File: config.mk
export PLATFORM = asap7
export DESIGN_NAME = hazard_ctrl_unit
export DESIGN_NICKNAME = d
export VERILOG_FILES = /design/src/rtl/hazard_ctrl_unit.sv
export SDC_FILE = /design/constraint.sdc
export NUM_CORES = 1
export LEC_CHECK = 0
export ABC_AREA = 1
export BUFFER_PORTS_ARGS = -buffer_cell BUFx2_ASAP7_75t_R
export CORE_ASPECT_RATIO = 1.1
export CORE_MARGIN = 1.5
export CORE_UTILIZATION = 32
export CORNER = TC
export DETAILED_ROUTE_END_ITERATION = 6
export SLEW_MARGIN = 20
export SYNTH_ARGS = -nofsm -noshare
export SYNTH_HDL_FRONTEND = slang
export SYNTH_SLANG_ARGS = --single-unit
File: constraint.sdc
# times in ps, capacitances in fF
create_clock -name clk -period 570 [get_ports clk]
set_input_delay 57 -clock clk [delete_from_list [all_inputs] [get_ports clk]]
set_output_delay 57 -clock clk [all_outputs]
set_load 1 [all_outputs]
File: src/rtl/hazard_ctrl_unit.sv
// Pipeline hazard sequencer: load-use bubbles, MUL/DIV hold-off and redirect flushes
// for the 5-stage core, plus saturating stall/flush performance counters.
module hazard_ctrl_unit #(
    parameter int unsigned MDU_TIMEOUT = 64,
    parameter int unsigned CNT_W       = 32
) (
    input  logic             clk,
    input  logic             rst_n,
    input  logic [4:0]       ID_rs1_addr_i,
    input  logic [4:0]       ID_rs2_addr_i,
    input  logic             ID_use_rs1_i,
    input  logic             ID_use_rs2_i,
    input  logic [4:0]       EX_rd_addr_i,
    input  logic             EX_MemRead_i,
    input  logic             EX_mdu_op_i,
    input  logic             EX_redirect_i,
    input  logic             mdu_done_i,
    output logic             PC_stall_o,
    output logic             IF_ID_stall_o,
    output logic             ID_EX_stall_o,
    output logic             IF_ID_flush_o,
    output logic             ID_EX_flush_o,
    output logic             EX_MEM_bubble_o,
    output logic             mdu_start_o,
    output logic             mdu_timeout_o,
    output logic [CNT_W-1:0] stall_cycles_o,
    output logic [CNT_W-1:0] flush_events_o
);

    localparam int unsigned           WCNT_W = $clog2(MDU_TIMEOUT + 1);
    localparam logic [WCNT_W-1:0]     TMO    = WCNT_W'(MDU_TIMEOUT);

    typedef enum logic {RUN, MDU_WAIT} state_e;

    state_e            state_q, state_d;
    logic [WCNT_W-1:0] wcnt_q, wcnt_d;
    logic              timeout_q, timeout_d;
    logic [CNT_W-1:0]  stall_cnt_q, flush_cnt_q;
    logic              load_use;

    assign load_use = EX_MemRead_i && (EX_rd_addr_i != 5'd0) &&
                      ((ID_use_rs1_i && (ID_rs1_addr_i == EX_rd_addr_i)) ||
                       (ID_use_rs2_i && (ID_rs2_addr_i == EX_rd_addr_i)));

    always_comb begin
        PC_stall_o      = 1'b0;
        IF_ID_stall_o   = 1'b0;
        ID_EX_stall_o   = 1'b0;
        IF_ID_flush_o   = 1'b0;
        ID_EX_flush_o   = 1'b0;
        EX_MEM_bubble_o = 1'b0;
        mdu_start_o     = 1'b0;
        state_d         = state_q;
        wcnt_d          = wcnt_q;
        timeout_d       = timeout_q;
        // Everything is gated by rst_n so the control outputs read 0 throughout reset.
        if (rst_n) begin
            unique case (state_q)
                RUN: begin
                    if (EX_redirect_i) begin
                        IF_ID_flush_o = 1'b1;
                        ID_EX_flush_o = 1'b1;
                    end else if (EX_mdu_op_i) begin
                        mdu_start_o     = 1'b1;
                        PC_stall_o      = 1'b1;
                        IF_ID_stall_o   = 1'b1;
                        ID_EX_stall_o   = 1'b1;
                        EX_MEM_bubble_o = 1'b1;
                        state_d         = MDU_WAIT;
                        wcnt_d          = WCNT_W'(1);
                    end else if (load_use) begin
                        PC_stall_o    = 1'b1;
                        IF_ID_stall_o = 1'b1;
                        ID_EX_flush_o = 1'b1;
                    end
                end
                MDU_WAIT: begin
                    wcnt_d = wcnt_q + WCNT_W'(1);
                    if (mdu_done_i) begin
                        state_d = RUN;
                        wcnt_d  = '0;
                    end else if (wcnt_q == TMO) begin
                        state_d   = RUN;
                        wcnt_d    = '0;
                        timeout_d = 1'b1;
                    end else begin
                        PC_stall_o      = 1'b1;
                        IF_ID_stall_o   = 1'b1;
                        ID_EX_stall_o   = 1'b1;
                        EX_MEM_bubble_o = 1'b1;
                    end
                end
            endcase
        end
    end

    always_ff @(posedge clk) begin
        if (!rst_n) begin
            state_q     <= RUN;
            wcnt_q      <= '0;
            timeout_q   <= 1'b0;
            stall_cnt_q <= '0;
            flush_cnt_q <= '0;
        end else begin
            state_q   <= state_d;
            wcnt_q    <= wcnt_d;
            timeout_q <= timeout_d;
            if (PC_stall_o && !(&stall_cnt_q))
                stall_cnt_q <= stall_cnt_q + CNT_W'(1);
            if (IF_ID_flush_o && !(&flush_cnt_q))
                flush_cnt_q <= flush_cnt_q + CNT_W'(1);
        end
    end

    assign mdu_timeout_o  = timeout_q;
    assign stall_cycles_o = stall_cnt_q;
    assign flush_events_o = flush_cnt_q;

endmodule

# Word level (Yosys, flattened, before mapping)
# Index checks and enable logic that the tools add are counted.
# Widths: inputs -> output; s select.
[op_classes] add_sub_neg=3 multipliers=0 n_div=0 magnitude_cmp=0 n_eq_ne=5 n_shift=0 mux=25 bitwise=2 reduce_logical=14
[op_table] op="$add 32x1->32 const B" n=2
[op_table] op="$reduce_and 32->1" n=2
[op_table] op="$mux 7" n=4
[op_table] op="$mux 1" n=18
[op_table] op="$pmux 7 s2" n=1
[op_table] op="$eq 5x5->1" n=2
[op_table] op="$add 7x1->7 const B" n=1
[op_table] op="$eq 7x7->1 const B" n=1
[op_table] op="$logic_and 1x1->1" n=6
[op_table] op="$reduce_bool 5->1" n=1
[op_table] op="$ne 2x2->1 const B" n=2
[op_table] op="$pmux 1 s2" n=2
[op_table] op="$reduce_and 3->1" n=1
[op_table] op="$logic_not 1->1" n=2
[op_table] op="$not 1->1" n=2
[op_table] op="$reduce_and 2->1" n=1
[op_table] op="$logic_or 1x1->1" n=1
[totals] regBits=73 latchBits=0 ram_bits=0 rom_bits=0 output_inout_bits=72 wordCells=54 n_memories=0

# Depth between registers and ports, before layout
# Gate-level depths: netlist (run 1).
[logic_depth] ltp_word=10 ltp_mapped=12 depth_no_buf=11

# Least setup slack after synthesis (run 1)
# Ideal clock, no wire load.
[synth_path] kind="reg-to-reg" startpoint="reg flush_cnt_q[0], in the netlist flush_events_o[0]" endpoint="reg flush_cnt_q[26], in the netlist flush_events_o[26]" setup_ps=20.2 t_arrival_ps=314.4 t_required_ps=549.8 path_slack_ps=235.4 path_stages_with_launch=11 path_buffers=1 period_less_slack_ps=334.6 cell_sequence="DFFHQNx1 > NOR2x2 > NAND2x2 > NOR2x2 > NAND3x2 > NOR3x2 > NAND2x2 > OAI21x1 > BUFx6f > AO21x1 > NOR2x2"
[synth_via] elab_chain_len=3
[synth_rtl] item="start: declaration" line="38" text="logic [CNT_W-1:0] stall_cnt_q, flush_cnt_q;"
[synth_rtl] item="start signal: assignment" line="111" text="flush_cnt_q <= flush_cnt_q + CNT_W'(1);"
[synth_rtl] item="branches (longest 3 deep; another with $add 32x1->32)"
# Several ways; the timed one is not identified.
# A chain may end at the register's enable or synchronous reset.

# Worst setup path in the final report (run 1)
[layout_path] startpoint="reg flush_cnt_q[0], in the netlist flush_events_o[0]" endpoint="reg flush_cnt_q[20], in the netlist flush_events_o[20]"
# The elaborated chain is that of the path after synthesis.

==> results of run 1 <==
## sequential cells by signal, summed over array words and instances, names as in the netlist
signal,count
flush_events_o,32
mdu_timeout_o,1
stall_cycles_o,32
state_q,1
wcnt_q,7
## synth_stat cells
cell type	n	area [um2]
OR2x2_ASAP7_75t_R	1	0.0875
AND3x1_ASAP7_75t_R	28	2.45
BUFx2_ASAP7_75t_R	6	0.437
DFFHQNx1_ASAP7_75t_R	73	21.3
OAI21x1_ASAP7_75t_R	34	3.97
INVx1_ASAP7_75t_R	80	3.50
BUFx4f_ASAP7_75t_R	2	0.233
AND4x1_ASAP7_75t_R	3	0.306
BUFx6f_ASAP7_75t_R	9	1.31
XNOR2x2_ASAP7_75t_R	5	0.802
NAND3x1_ASAP7_75t_R	6	0.962
OA21x2_ASAP7_75t_R	11	1.12
NAND3x2_ASAP7_75t_R	2	0.583
AND4x2_ASAP7_75t_R	2	0.233
AO21x1_ASAP7_75t_R	18	1.57
OR4x1_ASAP7_75t_R	4	0.408
XOR2x2_ASAP7_75t_R	33	5.29
AO21x2_ASAP7_75t_R	1	0.102
AND2x2_ASAP7_75t_R	20	1.75
NOR2x1_ASAP7_75t_R	95	8.31
BUFx5_ASAP7_75t_R	2	0.233
NAND2x2_ASAP7_75t_R	6	0.875
AOI21x1_ASAP7_75t_R	42	4.90
AND5x1_ASAP7_75t_R	1	0.117
NOR3x1_ASAP7_75t_R	4	0.642
OR3x1_ASAP7_75t_R	6	0.525
NOR2x2_ASAP7_75t_R	9	1.31
NAND2x1_ASAP7_75t_R	67	5.86
AO32x1_ASAP7_75t_R	1	0.117
OA211x2_ASAP7_75t_R	1	0.117
INVx2_ASAP7_75t_R	11	0.642
NOR3x2_ASAP7_75t_R	2	0.583
## logic make-up after synthesis
family / Yosys count / share of synthesized area
xor gates and xnor gates: 38 / 0.0863
DFF: 73 / 0.301
and+or+nand+nor: 256 / 0.354
buffers and inverters: 110 / 0.0900
AOI/OAI and AO/OA: 108 / 0.168
## worst max-delay path: stages, from the launching register on
cell and delay, ps:
DFFHQNx1_ASAP7_75t_R 73, NOR2x2_ASAP7_75t_R 28, NAND2x2_ASAP7_75t_R 25, NOR2x2_ASAP7_75t_R 24
NAND3x2_ASAP7_75t_R 26, NOR3x2_ASAP7_75t_R 33, NAND2x2_ASAP7_75t_R 26, OAI21x1_ASAP7_75t_R 62
BUFx3_ASAP7_75t_R 54, AO21x1_ASAP7_75t_R 32, NOR2x2_ASAP7_75t_R 12
## worst paths after layout
| check | start | end | slack, ps |
|---|---|---|---|
| max | flush_events_o[0] | flush_events_o[20] | 157 |
| min | mdu_done_i | wcnt_q[1] | 35 |
| max reg2reg | flush_events_o[0] | flush_events_o[20] | 157 |
| min reg2reg | flush_events_o[31] | flush_events_o[31] | 53 |
## layer usage
layer	global-route usage	up-vias	wire [um]
M6	0	0	0
M2	0.113	2508	551
M3	0.107	162	655
M7	0	-	0
M1	-	2006	-
M4	0.0157	78	66
M5	0.0224	0	80
## cell type report
type / instances / area, um2 / share of cell area
Clock buffer: 15 / 2.16 / 0.0265
Clock inverter: 1 / 0.102 / 0.00125
Inverter: 91 / 4.14 / 0.0509
Multi-Input combinational cell: 402 / 43.0 / 0.528
Sequential cell: 73 / 21.3 / 0.262
Tap cell: 114 / 3.32 / 0.0409
Timing Repair Buffer: 99 / 7.35 / 0.0903
## power breakdown
group | total, mW | switching, mW | internal (mW)
registers | 0.159 | 0.00378 | 0.156
logic | 0.0488 | 0.0284 | 0.0203
clock network | 0.130 | 0.0560 | 0.0736
==> results.json, run 1 <==
{
  "detailed_place.area_um2": 79.1,
  "area_growth_pct": 15.2,
  "power_density_mw_per_mm2": 4150,
  "post-route-drc-count": 0,
  "number_of_failing_setup_endpoints_in_the_final_timing_report": 0,
  "filler_cell_count": 1117,
  "worst_case_reg_to_reg_path_depth": 10,
  "tritoncts": "done",
  "setup_tns_ps": 0,
  "drv_slew": 0,
  "clock_sinks": 73,
  "path_max_fanout": 19,
  "grt_setup_unrepaired": "false",
  "setup.worst_path.start_class": "flip-flop",
  "initial_cell_density_of_the_core": 0.324,
  "critPathArrivalTime_ps": 467,
  "floorplan.core_area_um2": 218,
  "netlist_area_um2": 70.6,
  "power.total_uw": 338,
  "htree_num_levels": 3,
  "initialDrtViolationCount": 119,
  "grt_pass1_vias": 4555,
  "worstSkewPairLatency_ps": 65,
  "total_leakage_power_nw": 71.4,
  "ys_ff_latch": 73,
  "postCtsResizedCells": 0,
  "endpoint_kind": "flip-flop",
  "synth_sequential_area_ratio": 0.301,
  "cts_setup_buffers": 0,
  "min_period_ps": 413,
  "ant_nets": 0,
  "dp_cells": 779,
  "post-route-period-util": 0.725,
  "maxClockFrequency_ghz": 2.42,
  "final_layout_size_suffix_gt1_frac": 0.322,
  "status": "completed",
  "synth.lib_cells_used.distinct": 32,
  "ctsLongestPathBuffers": 2,
  "grt_max_degree": 32,
  "firstDrtPassIters": 3,
  "fin_worst_skew_ps": 5.19,
  "commonest_cells_after_routing_fill_and_taps_aside": "NOR2x1_ASAP7_75t_R, BUFx2_ASAP7_75t_R, INVx1_ASAP7_75t_R",
  "buffer_ports.inserted": 94,
  "hold-path-cell-count": 4,
  "hold_ws_ps": 35.4,
  "globalRoute.totalOverflow": 0,
  "fin_ws_ps": 157,
  "final-hold-violation-count": 0,
  "final_area_um2": 81.4,
  "post_layout_nonfiller_instances": 795,
  "max_cap_viol_count": 0,
  "cts-hold-fix-buffers": 0,
  "worst_slew_margin_rel": 0.442,
  "cts_root_buffer": "BUFx4_ASAP7_75t_R",
  "postSynthCellCount": 585,
  "worst-setup-path-type": "reg -> reg",
  "min_path_type": "in -> reg",
  "cts_buffers": 9,
  "synth-warning-count": 1,
  "detailedPlace.worstSlack_ps": 153,
  "io_pins": 95,
  "area_enclosed_by_the_die_boundary_um2": 319,
  "insertedDiodeCount": 0,
  "path_clk_slew_ps": 23,
  "postSynthAreaPerCell_um2": 0.121,
  "worst-endpoint-required_ps": 624,
  "route.detailed.vias_per_inst": 5.98,
  "worst_slew_pin_slew_ps": 179,
  "final_core_utilization": 0.374,
  "die_w_um": 17.2,
  "placement_rows": 57,
  "totalWireLength_um": 1350,
  "die_y_um": 18.6,
  "design.final.nets": 699,
  "synth_fp_nets": 608,
  "routabilityCongestion": 0.529,
  "place_hpwl_um": 1070,
  "vdd.ir_drop.worst_mv": 1.50,
  "grt_pass1_wl_um": 2210,
  "routed-via-count": 4754,
  "avgRoutedWirePerCell_um": 1.70,
  "grtUsageTotal": 0.0530
}
Power figures use the tool's default switching activity.
==> run 2: changes to the inputs <==
==> constraint.sdc (replaced) <==
# times in ps, capacitances in fF
create_clock -name clk -period 400 [get_ports clk]
set_input_delay 40 -clock clk [delete_from_list [all_inputs] [get_ports clk]]
set_output_delay 40 -clock clk [all_outputs]
set_load 1 [all_outputs]
==> run 2 against run 1 <==
Compared with the run above:
- non-clock buffer count grew 4
- combinational power up 45%
- critical path depth grew 1
- via count decreased by 0.21%
- cell area is 0.54% higher
- first-iteration DRC count is 61% lower
- register-to-register slack got worse by 120 ps
- total power rose by 43%
- core utilization rose by 0.20 points
- die area unchanged
- hold slack got worse by 30 ps
- sequential share of layout area fell by 0.14 points
- critical path type unchanged
- critical endpoint is now flush_events_o[1]
==> results.json, run 2 (same netlist as run 1, synthesis figures left out) <==
{
  "area_growth_pct": 15.8,
  "tritoncts": "done",
  "totalWireLength_um": 1350,
  "drv_slew": 0,
  "power_density_mw_per_mm2": 5890,
  "grt_max_degree": 32,
  "critPathArrivalTime_ps": 418,
  "floorplan.core_area_um2": 218,
  "io_pins": 95,
  "cts_setup_buffers": 0,
  "combined_flip_flop_and_latch_cell_area_um2": 21.3,
  "worstSkewPairLatency_ps": 65,
  "max_cap_viol_count": 0,
  "post-route-period-util": 0.918,
  "hold_path.startpoint": "rst_n",
  "worst_slew_margin_rel": 0.529,
  "die_y_um": 18.6,
  "cts-hold-fix-buffers": 0,
  "setup.worst_path.start_class": "flip-flop",
  "cell_class_contributing_the_biggest_share_of_worst_path_delay": "simple AND/OR/NAND/NOR gates",
  "worst-endpoint-required_ps": 451,
  "ant_nets": 0,
  "critPathMostFrequentCell": "NOR2x1_ASAP7_75t_R",
  "final-hold-violation-count": 0,
  "fin_ws_ps": 32.9,
  "total_leakage_power_nw": 72.5,
  "design.final.nets": 703,
  "post-route-drc-count": 0,
  "min_period_ps": 367,
  "number_of_failing_setup_endpoints_in_the_final_timing_report": 0,
  "setup_tns_ps": 0,
  "routed-via-count": 4744,
  "grt_pass1_vias": 4561,
  "max_stage_delay_ps": 73,
  "regToRegStartpoint": "flush_events_o[0]",
  "status": "completed",
  "area_enclosed_by_the_die_boundary_um2": 319,
  "initial_cell_density_of_the_core": 0.324,
  "ctsLongestPathBuffers": 2,
  "fin_worst_skew_ps": 5.59,
  "path_max_fanout": 24,
  "avgRoutedWirePerCell_um": 1.70,
  "grt_pass1_wl_um": 2160,
  "path_clk_slew_ps": 24,
  "filler_cell_count": 1128,
  "place_hpwl_um": 1070,
  "htree_num_levels": 3,
  "final_core_utilization": 0.376,
  "worst-setup-path-type": "reg -> reg",
  "route.detailed.vias_per_inst": 5.95,
  "vdd.ir_drop.worst_mv": 1.92,
  "detailedPlace.worstSlack_ps": 37.2,
  "cp_cell_sequence": "NOR2x2, NAND2x2, NOR2x2, NAND3x2, NOR3x2, NAND2x2, OAI21x1, BUFx6f, NOR2x1, NOR2x1, NOR2x1",
  "worst_slew_pin_slew_ps": 151,
  "buffer_ports.inserted": 94,
  "worstSetupStartpoint": "flush_events_o[0]",
  "grtUsageTotal": 0.0521,
  "hold_ws_ps": 5.41,
  "dp_cells": 783,
  "commonest_cells_after_routing_fill_and_taps_aside": "NOR2x1_ASAP7_75t_R, BUFx2_ASAP7_75t_R, INVx1_ASAP7_75t_R",
  "initialDrtViolationCount": 47,
  "maxClockFrequency_ghz": 2.72,
  "endpoint_kind": "flip-flop",
  "final_layout_size_suffix_gt1_frac": 0.324,
  "post_layout_nonfiller_instances": 797,
  "cts_root_buffer": "BUFx4_ASAP7_75t_R",
  "firstDrtPassIters": 2,
  "multi_input_area_um2": 43.0,
  "min_path_type": "in -> reg",
  "postCtsResizedCells": 0,
  "die_w_um": 17.2,
  "critical_path.slowest_cell": "DFFHQNx1_ASAP7_75t_R",
  "final_common_cell": "NOR2x1_ASAP7_75t_R",
  "routabilityCongestion": 0.539,
  "insertedDiodeCount": 0,
  "critical_path_buf_inv_count": 1,
  "globalRoute.totalOverflow": 0,
  "clock_sinks": 73,
  "grt_setup_unrepaired": "false",
  "placement_rows": 57,
  "cts_buffers": 9
}
## run 2: changes by cell type in the layout (fill, tap and decap cells not counted)
cell | previous run | this run
BUFx10_ASAP7_75t_R | 3 | 1
BUFx2_ASAP7_75t_R | 95 | 94
BUFx4f_ASAP7_75t_R | 1 | 0
BUFx24_ASAP7_75t_R | 1 | 2
INVx3_ASAP7_75t_R | 0 | 1
BUFx3_ASAP7_75t_R | 4 | 5
BUFx6f_ASAP7_75t_R | 1 | 4
## run 2: path summary, 6_finish.rpt
check	cells after the start	slack, ps	endpoint
setup / recovery	11	33	flush_events_o[1]
hold reg to reg	1	54	flush_events_o[31]
hold / removal	2	5	mdu_timeout_o
setup reg to reg	11	33	flush_events_o[1]
## run 2: final cells by class
cell class              instances  share of cell area
clock inverters                 2             0.00214
inverters                      91              0.0506
multi-input cells             402               0.526
flip-flops and latches         73               0.260
clock buffers                  12              0.0244
well taps                     114              0.0406
repair buffers                103              0.0963
## run 2: worst register-to-register path: stages, from the launching register on
cell and delay [ps]:
DFFHQNx1_ASAP7_75t_R 73, NOR2x2_ASAP7_75t_R 29, NAND2x2_ASAP7_75t_R 25, NOR2x2_ASAP7_75t_R 24, NAND3x2_ASAP7_75t_R 27, NOR3x2_ASAP7_75t_R 34
NAND2x2_ASAP7_75t_R 27, OAI21x1_ASAP7_75t_R 21, BUFx6f_ASAP7_75t_R 37, NOR2x1_ASAP7_75t_R 32, NOR2x1_ASAP7_75t_R 16, NOR2x1_ASAP7_75t_R 11
## run 2: per-stage QoR
stage	area [um2]	power, mW
after global routing	81.8	0.497
after global placement	79.6	0.308
final	81.8	0.482
after floorplan	70.6	0.294
after CTS	81.8	0.487
after detailed placement	79.6	0.308
## run 2: per-layer routing
layer | wire length [um] | track usage | share of wire | vias to the layer above
M4 | 62 | 0.0141 | 0.046 | 75
M6 | 0 | 0 | 0 | 0
M7 | 0 | 0 | 0 | -
M2 | 542 | 0.106 | 0.40 | 2496
M3 | 668 | 0.108 | 0.49 | 161
M1 | - | - | - | 2012
M5 | 78 | 0.0251 | 0.058 | 0
## run 2: report_power, final
| group | internal [mW] | switching [mW] |
|---|---|---|
| combinational | 0.0303 | 0.0405 |
| clock | 0.103 | 0.0807 |
| sequential | 0.222 | 0.00534 |
==> run 3: changes to the inputs <==
--- a/config.mk
+++ b/config.mk
@@ -7,11 +7,14 @@
 export LEC_CHECK = 0
 export ABC_AREA = 1
 export BUFFER_PORTS_ARGS = -buffer_cell BUFx2_ASAP7_75t_R
+export CELL_PAD_IN_SITES_DETAIL_PLACEMENT = 2
+export CELL_PAD_IN_SITES_GLOBAL_PLACEMENT = 2
 export CORE_ASPECT_RATIO = 1.1
 export CORE_MARGIN = 1.5
 export CORE_UTILIZATION = 32
 export CORNER = TC
 export DETAILED_ROUTE_END_ITERATION = 6
+export PLACE_DENSITY_LB_ADDON = 0.1
 export SLEW_MARGIN = 20
 export SYNTH_ARGS = -nofsm -noshare
 export SYNTH_HDL_FRONTEND = slang
==> run 3 against run 2 <==
Compared with the run above:
- final cell count up 0.50%
- cell area down 0.11%
- clock-buffer cell count up 1
- clock skew down 1.4 ps
- first-iteration DRC count down 34%
- clock power down 8%
- register-to-register slack better by 5 ps
- critical path type unchanged
- largest cell class unchanged
==> results.json, run 3 (same netlist as run 1, synthesis figures left out) <==
{
  "min_delay_worst_endpoint": "wcnt_q[1]",
  "detailed_place.area_um2": 79.7,
  "ant_nets": 0,
  "totalWireLength_um": 1590,
  "area_enclosed_by_the_die_boundary_um2": 319,
  "tritoncts": "done",
  "detailroute.wirelength.m4_um": 83,
  "cts_buffers": 9,
  "grt_pass1_wl_um": 2540,
  "cts_root_buffer": "BUFx4_ASAP7_75t_R",
  "drv_slew": 0,
  "hold-path-cell-count": 4,
  "wirelength_m2_um": 634,
  "vdd.ir_drop.worst_mv": 1.60,
  "maxClockFrequency_ghz": 2.76,
  "avgRoutedWirePerCell_um": 1.99,
  "die_y_um": 18.6,
  "path_clk_slew_ps": 25,
  "power_density_mw_per_mm2": 5720,
  "post-route-drc-count": 0,
  "max_cap_viol_count": 0,
  "path_max_fanout": 11,
  "ctsLongestPathBuffers": 2,
  "reg2reg_slack_ps": 38,
  "final-hold-violation-count": 0,
  "io_pins": 95,
  "setup.worst_path.start_class": "flip-flop",
  "endpoint_kind": "flip-flop",
  "globalRoute.totalOverflow": 0,
  "status": "completed",
  "worstSkewPairLatency_ps": 65,
  "filler_cell_count": 1376,
  "die_w_um": 17.2,
  "grtUsageTotal": 0.0616,
  "firstDrtPassIters": 3,
  "hold_path.startpoint": "mdu_done_i",
  "critPathArrivalTime_ps": 419,
  "worst-setup-path-type": "reg -> reg",
  "min_period_ps": 362,
  "number_of_failing_setup_endpoints_in_the_final_timing_report": 0,
  "detailed_routed_wire_length_on_m3_um": 819,
  "design.final.nets": 705,
  "combined_flip_flop_and_latch_cell_area_um2": 21.3,
  "clock_sinks": 73,
  "dp_cells": 785,
  "cts-hold-fix-buffers": 0,
  "post_layout_nonfiller_instances": 801,
  "worst_slew_margin_rel": 0.518,
  "initial_cell_density_of_the_core": 0.324,
  "cts_setup_buffers": 0,
  "initialDrtViolationCount": 31,
  "buffer_ports.inserted": 94,
  "insertedDiodeCount": 0,
  "routabilityCongestion": 0.531,
  "grt_max_degree": 30,
  "floorplan.core_area_um2": 218,
  "worst-endpoint-required_ps": 457,
  "grt_pass1_vias": 5176,
  "htree_num_levels": 3,
  "final_core_utilization": 0.375,
  "grt_setup_unrepaired": "false",
  "routed-via-count": 4897,
  "multi_input_area_um2": 43.0,
  "fin_worst_skew_ps": 4.23,
  "post-route-period-util": 0.904,
  "setup_tns_ps": 0,
  "regToRegStartpoint": "stall_cycles_o[0]",
  "worst_case_reg_to_reg_path_depth": 10,
  "final_area_um2": 81.7,
  "final_layout_size_suffix_gt1_frac": 0.328,
  "area_growth_pct": 15.7,
  "worst_r2r_endpoint": "stall_cycles_o[24]",
  "postCtsResizedCells": 0,
  "worst_slew_pin_slew_ps": 154,
  "commonest_cells_after_routing_fill_and_taps_aside": "NOR2x1_ASAP7_75t_R, BUFx2_ASAP7_75t_R, INVx1_ASAP7_75t_R",
  "min_path_type": "in -> reg",
  "total_leakage_power_nw": 72.1,
  "place_hpwl_um": 1270,
  "placement_rows": 57,
  "route.detailed.vias_per_inst": 6.11
}
==> run 3: how the worst max path moves through the flow <==
stage,slack (ps),endpoint,depth (start not counted),from
after floorplan,65,flush_events_o[26],10,flush_events_o[0]
after global placement,46,stall_cycles_o[21],11,stall_cycles_o[0]
after detailed placement,39,stall_cycles_o[21],11,stall_cycles_o[0]
after CTS,35,stall_cycles_o[24],10,stall_cycles_o[0]
after global routing,20,stall_cycles_o[24],10,stall_cycles_o[0]
final,38,stall_cycles_o[24],10,stall_cycles_o[0]
==> run 3: stage by stage <==
stage | total power [mW] | setup slack [ps] | hold WS (ps)
4_1_cts | 0.473 | 35.0 | 13.6
3_3_place_gp | 0.308 | 46.1 | 54.9
6_report | 0.467 | 38.2 | 17.0
2_1_floorplan | 0.294 | 65.4 | 51.9
5_1_grt | 0.484 | 20.5 | 15.5
3_5_place_dp | 0.309 | 38.6 | 56.2
==> run 3: metal layers <==
metal	track usage	up-vias	share of wire
M4	0.0194	63	0.052
M6	0	0	0
M1	-	2018	-
M3	0.137	138	0.51
M5	0.0210	0	0.036
M2	0.120	2678	0.40
M7	0	-	0
==> run 3: final cells by class <==
type | count | area share
multi-input cells | 402 | 0.526
flip-flops and latches | 73 | 0.261
repair buffers | 105 | 0.0978
inverters | 91 | 0.0507
well taps | 114 | 0.0407
clock buffers | 13 | 0.0214
clock inverters | 3 | 0.00268
==> run 3: worst max-delay path, cell delays in order, from the launching register on <==
cell	delay [ps]
DFFHQNx1_ASAP7_75t_R	74
NOR2x2_ASAP7_75t_R	27
NAND2x2_ASAP7_75t_R	28
NOR2x2_ASAP7_75t_R	24
NAND3x1_ASAP7_75t_R	38
NOR3x1_ASAP7_75t_R	29
NAND3x1_ASAP7_75t_R	20
OAI21x1_ASAP7_75t_R	30
BUFx3_ASAP7_75t_R	44
NAND2x1_ASAP7_75t_R	21
AOI21x1_ASAP7_75t_R	12
==> run 3: report_power, final <==
group / switching (mW) / internal, mW / leakage, nW
combinational: 0.0413 / 0.0301 / 53.5
clock: 0.0831 / 0.0857 / 2.53
sequential: 0.00534 / 0.222 / 16.1
total: 0.130 / 0.337 / 72.1
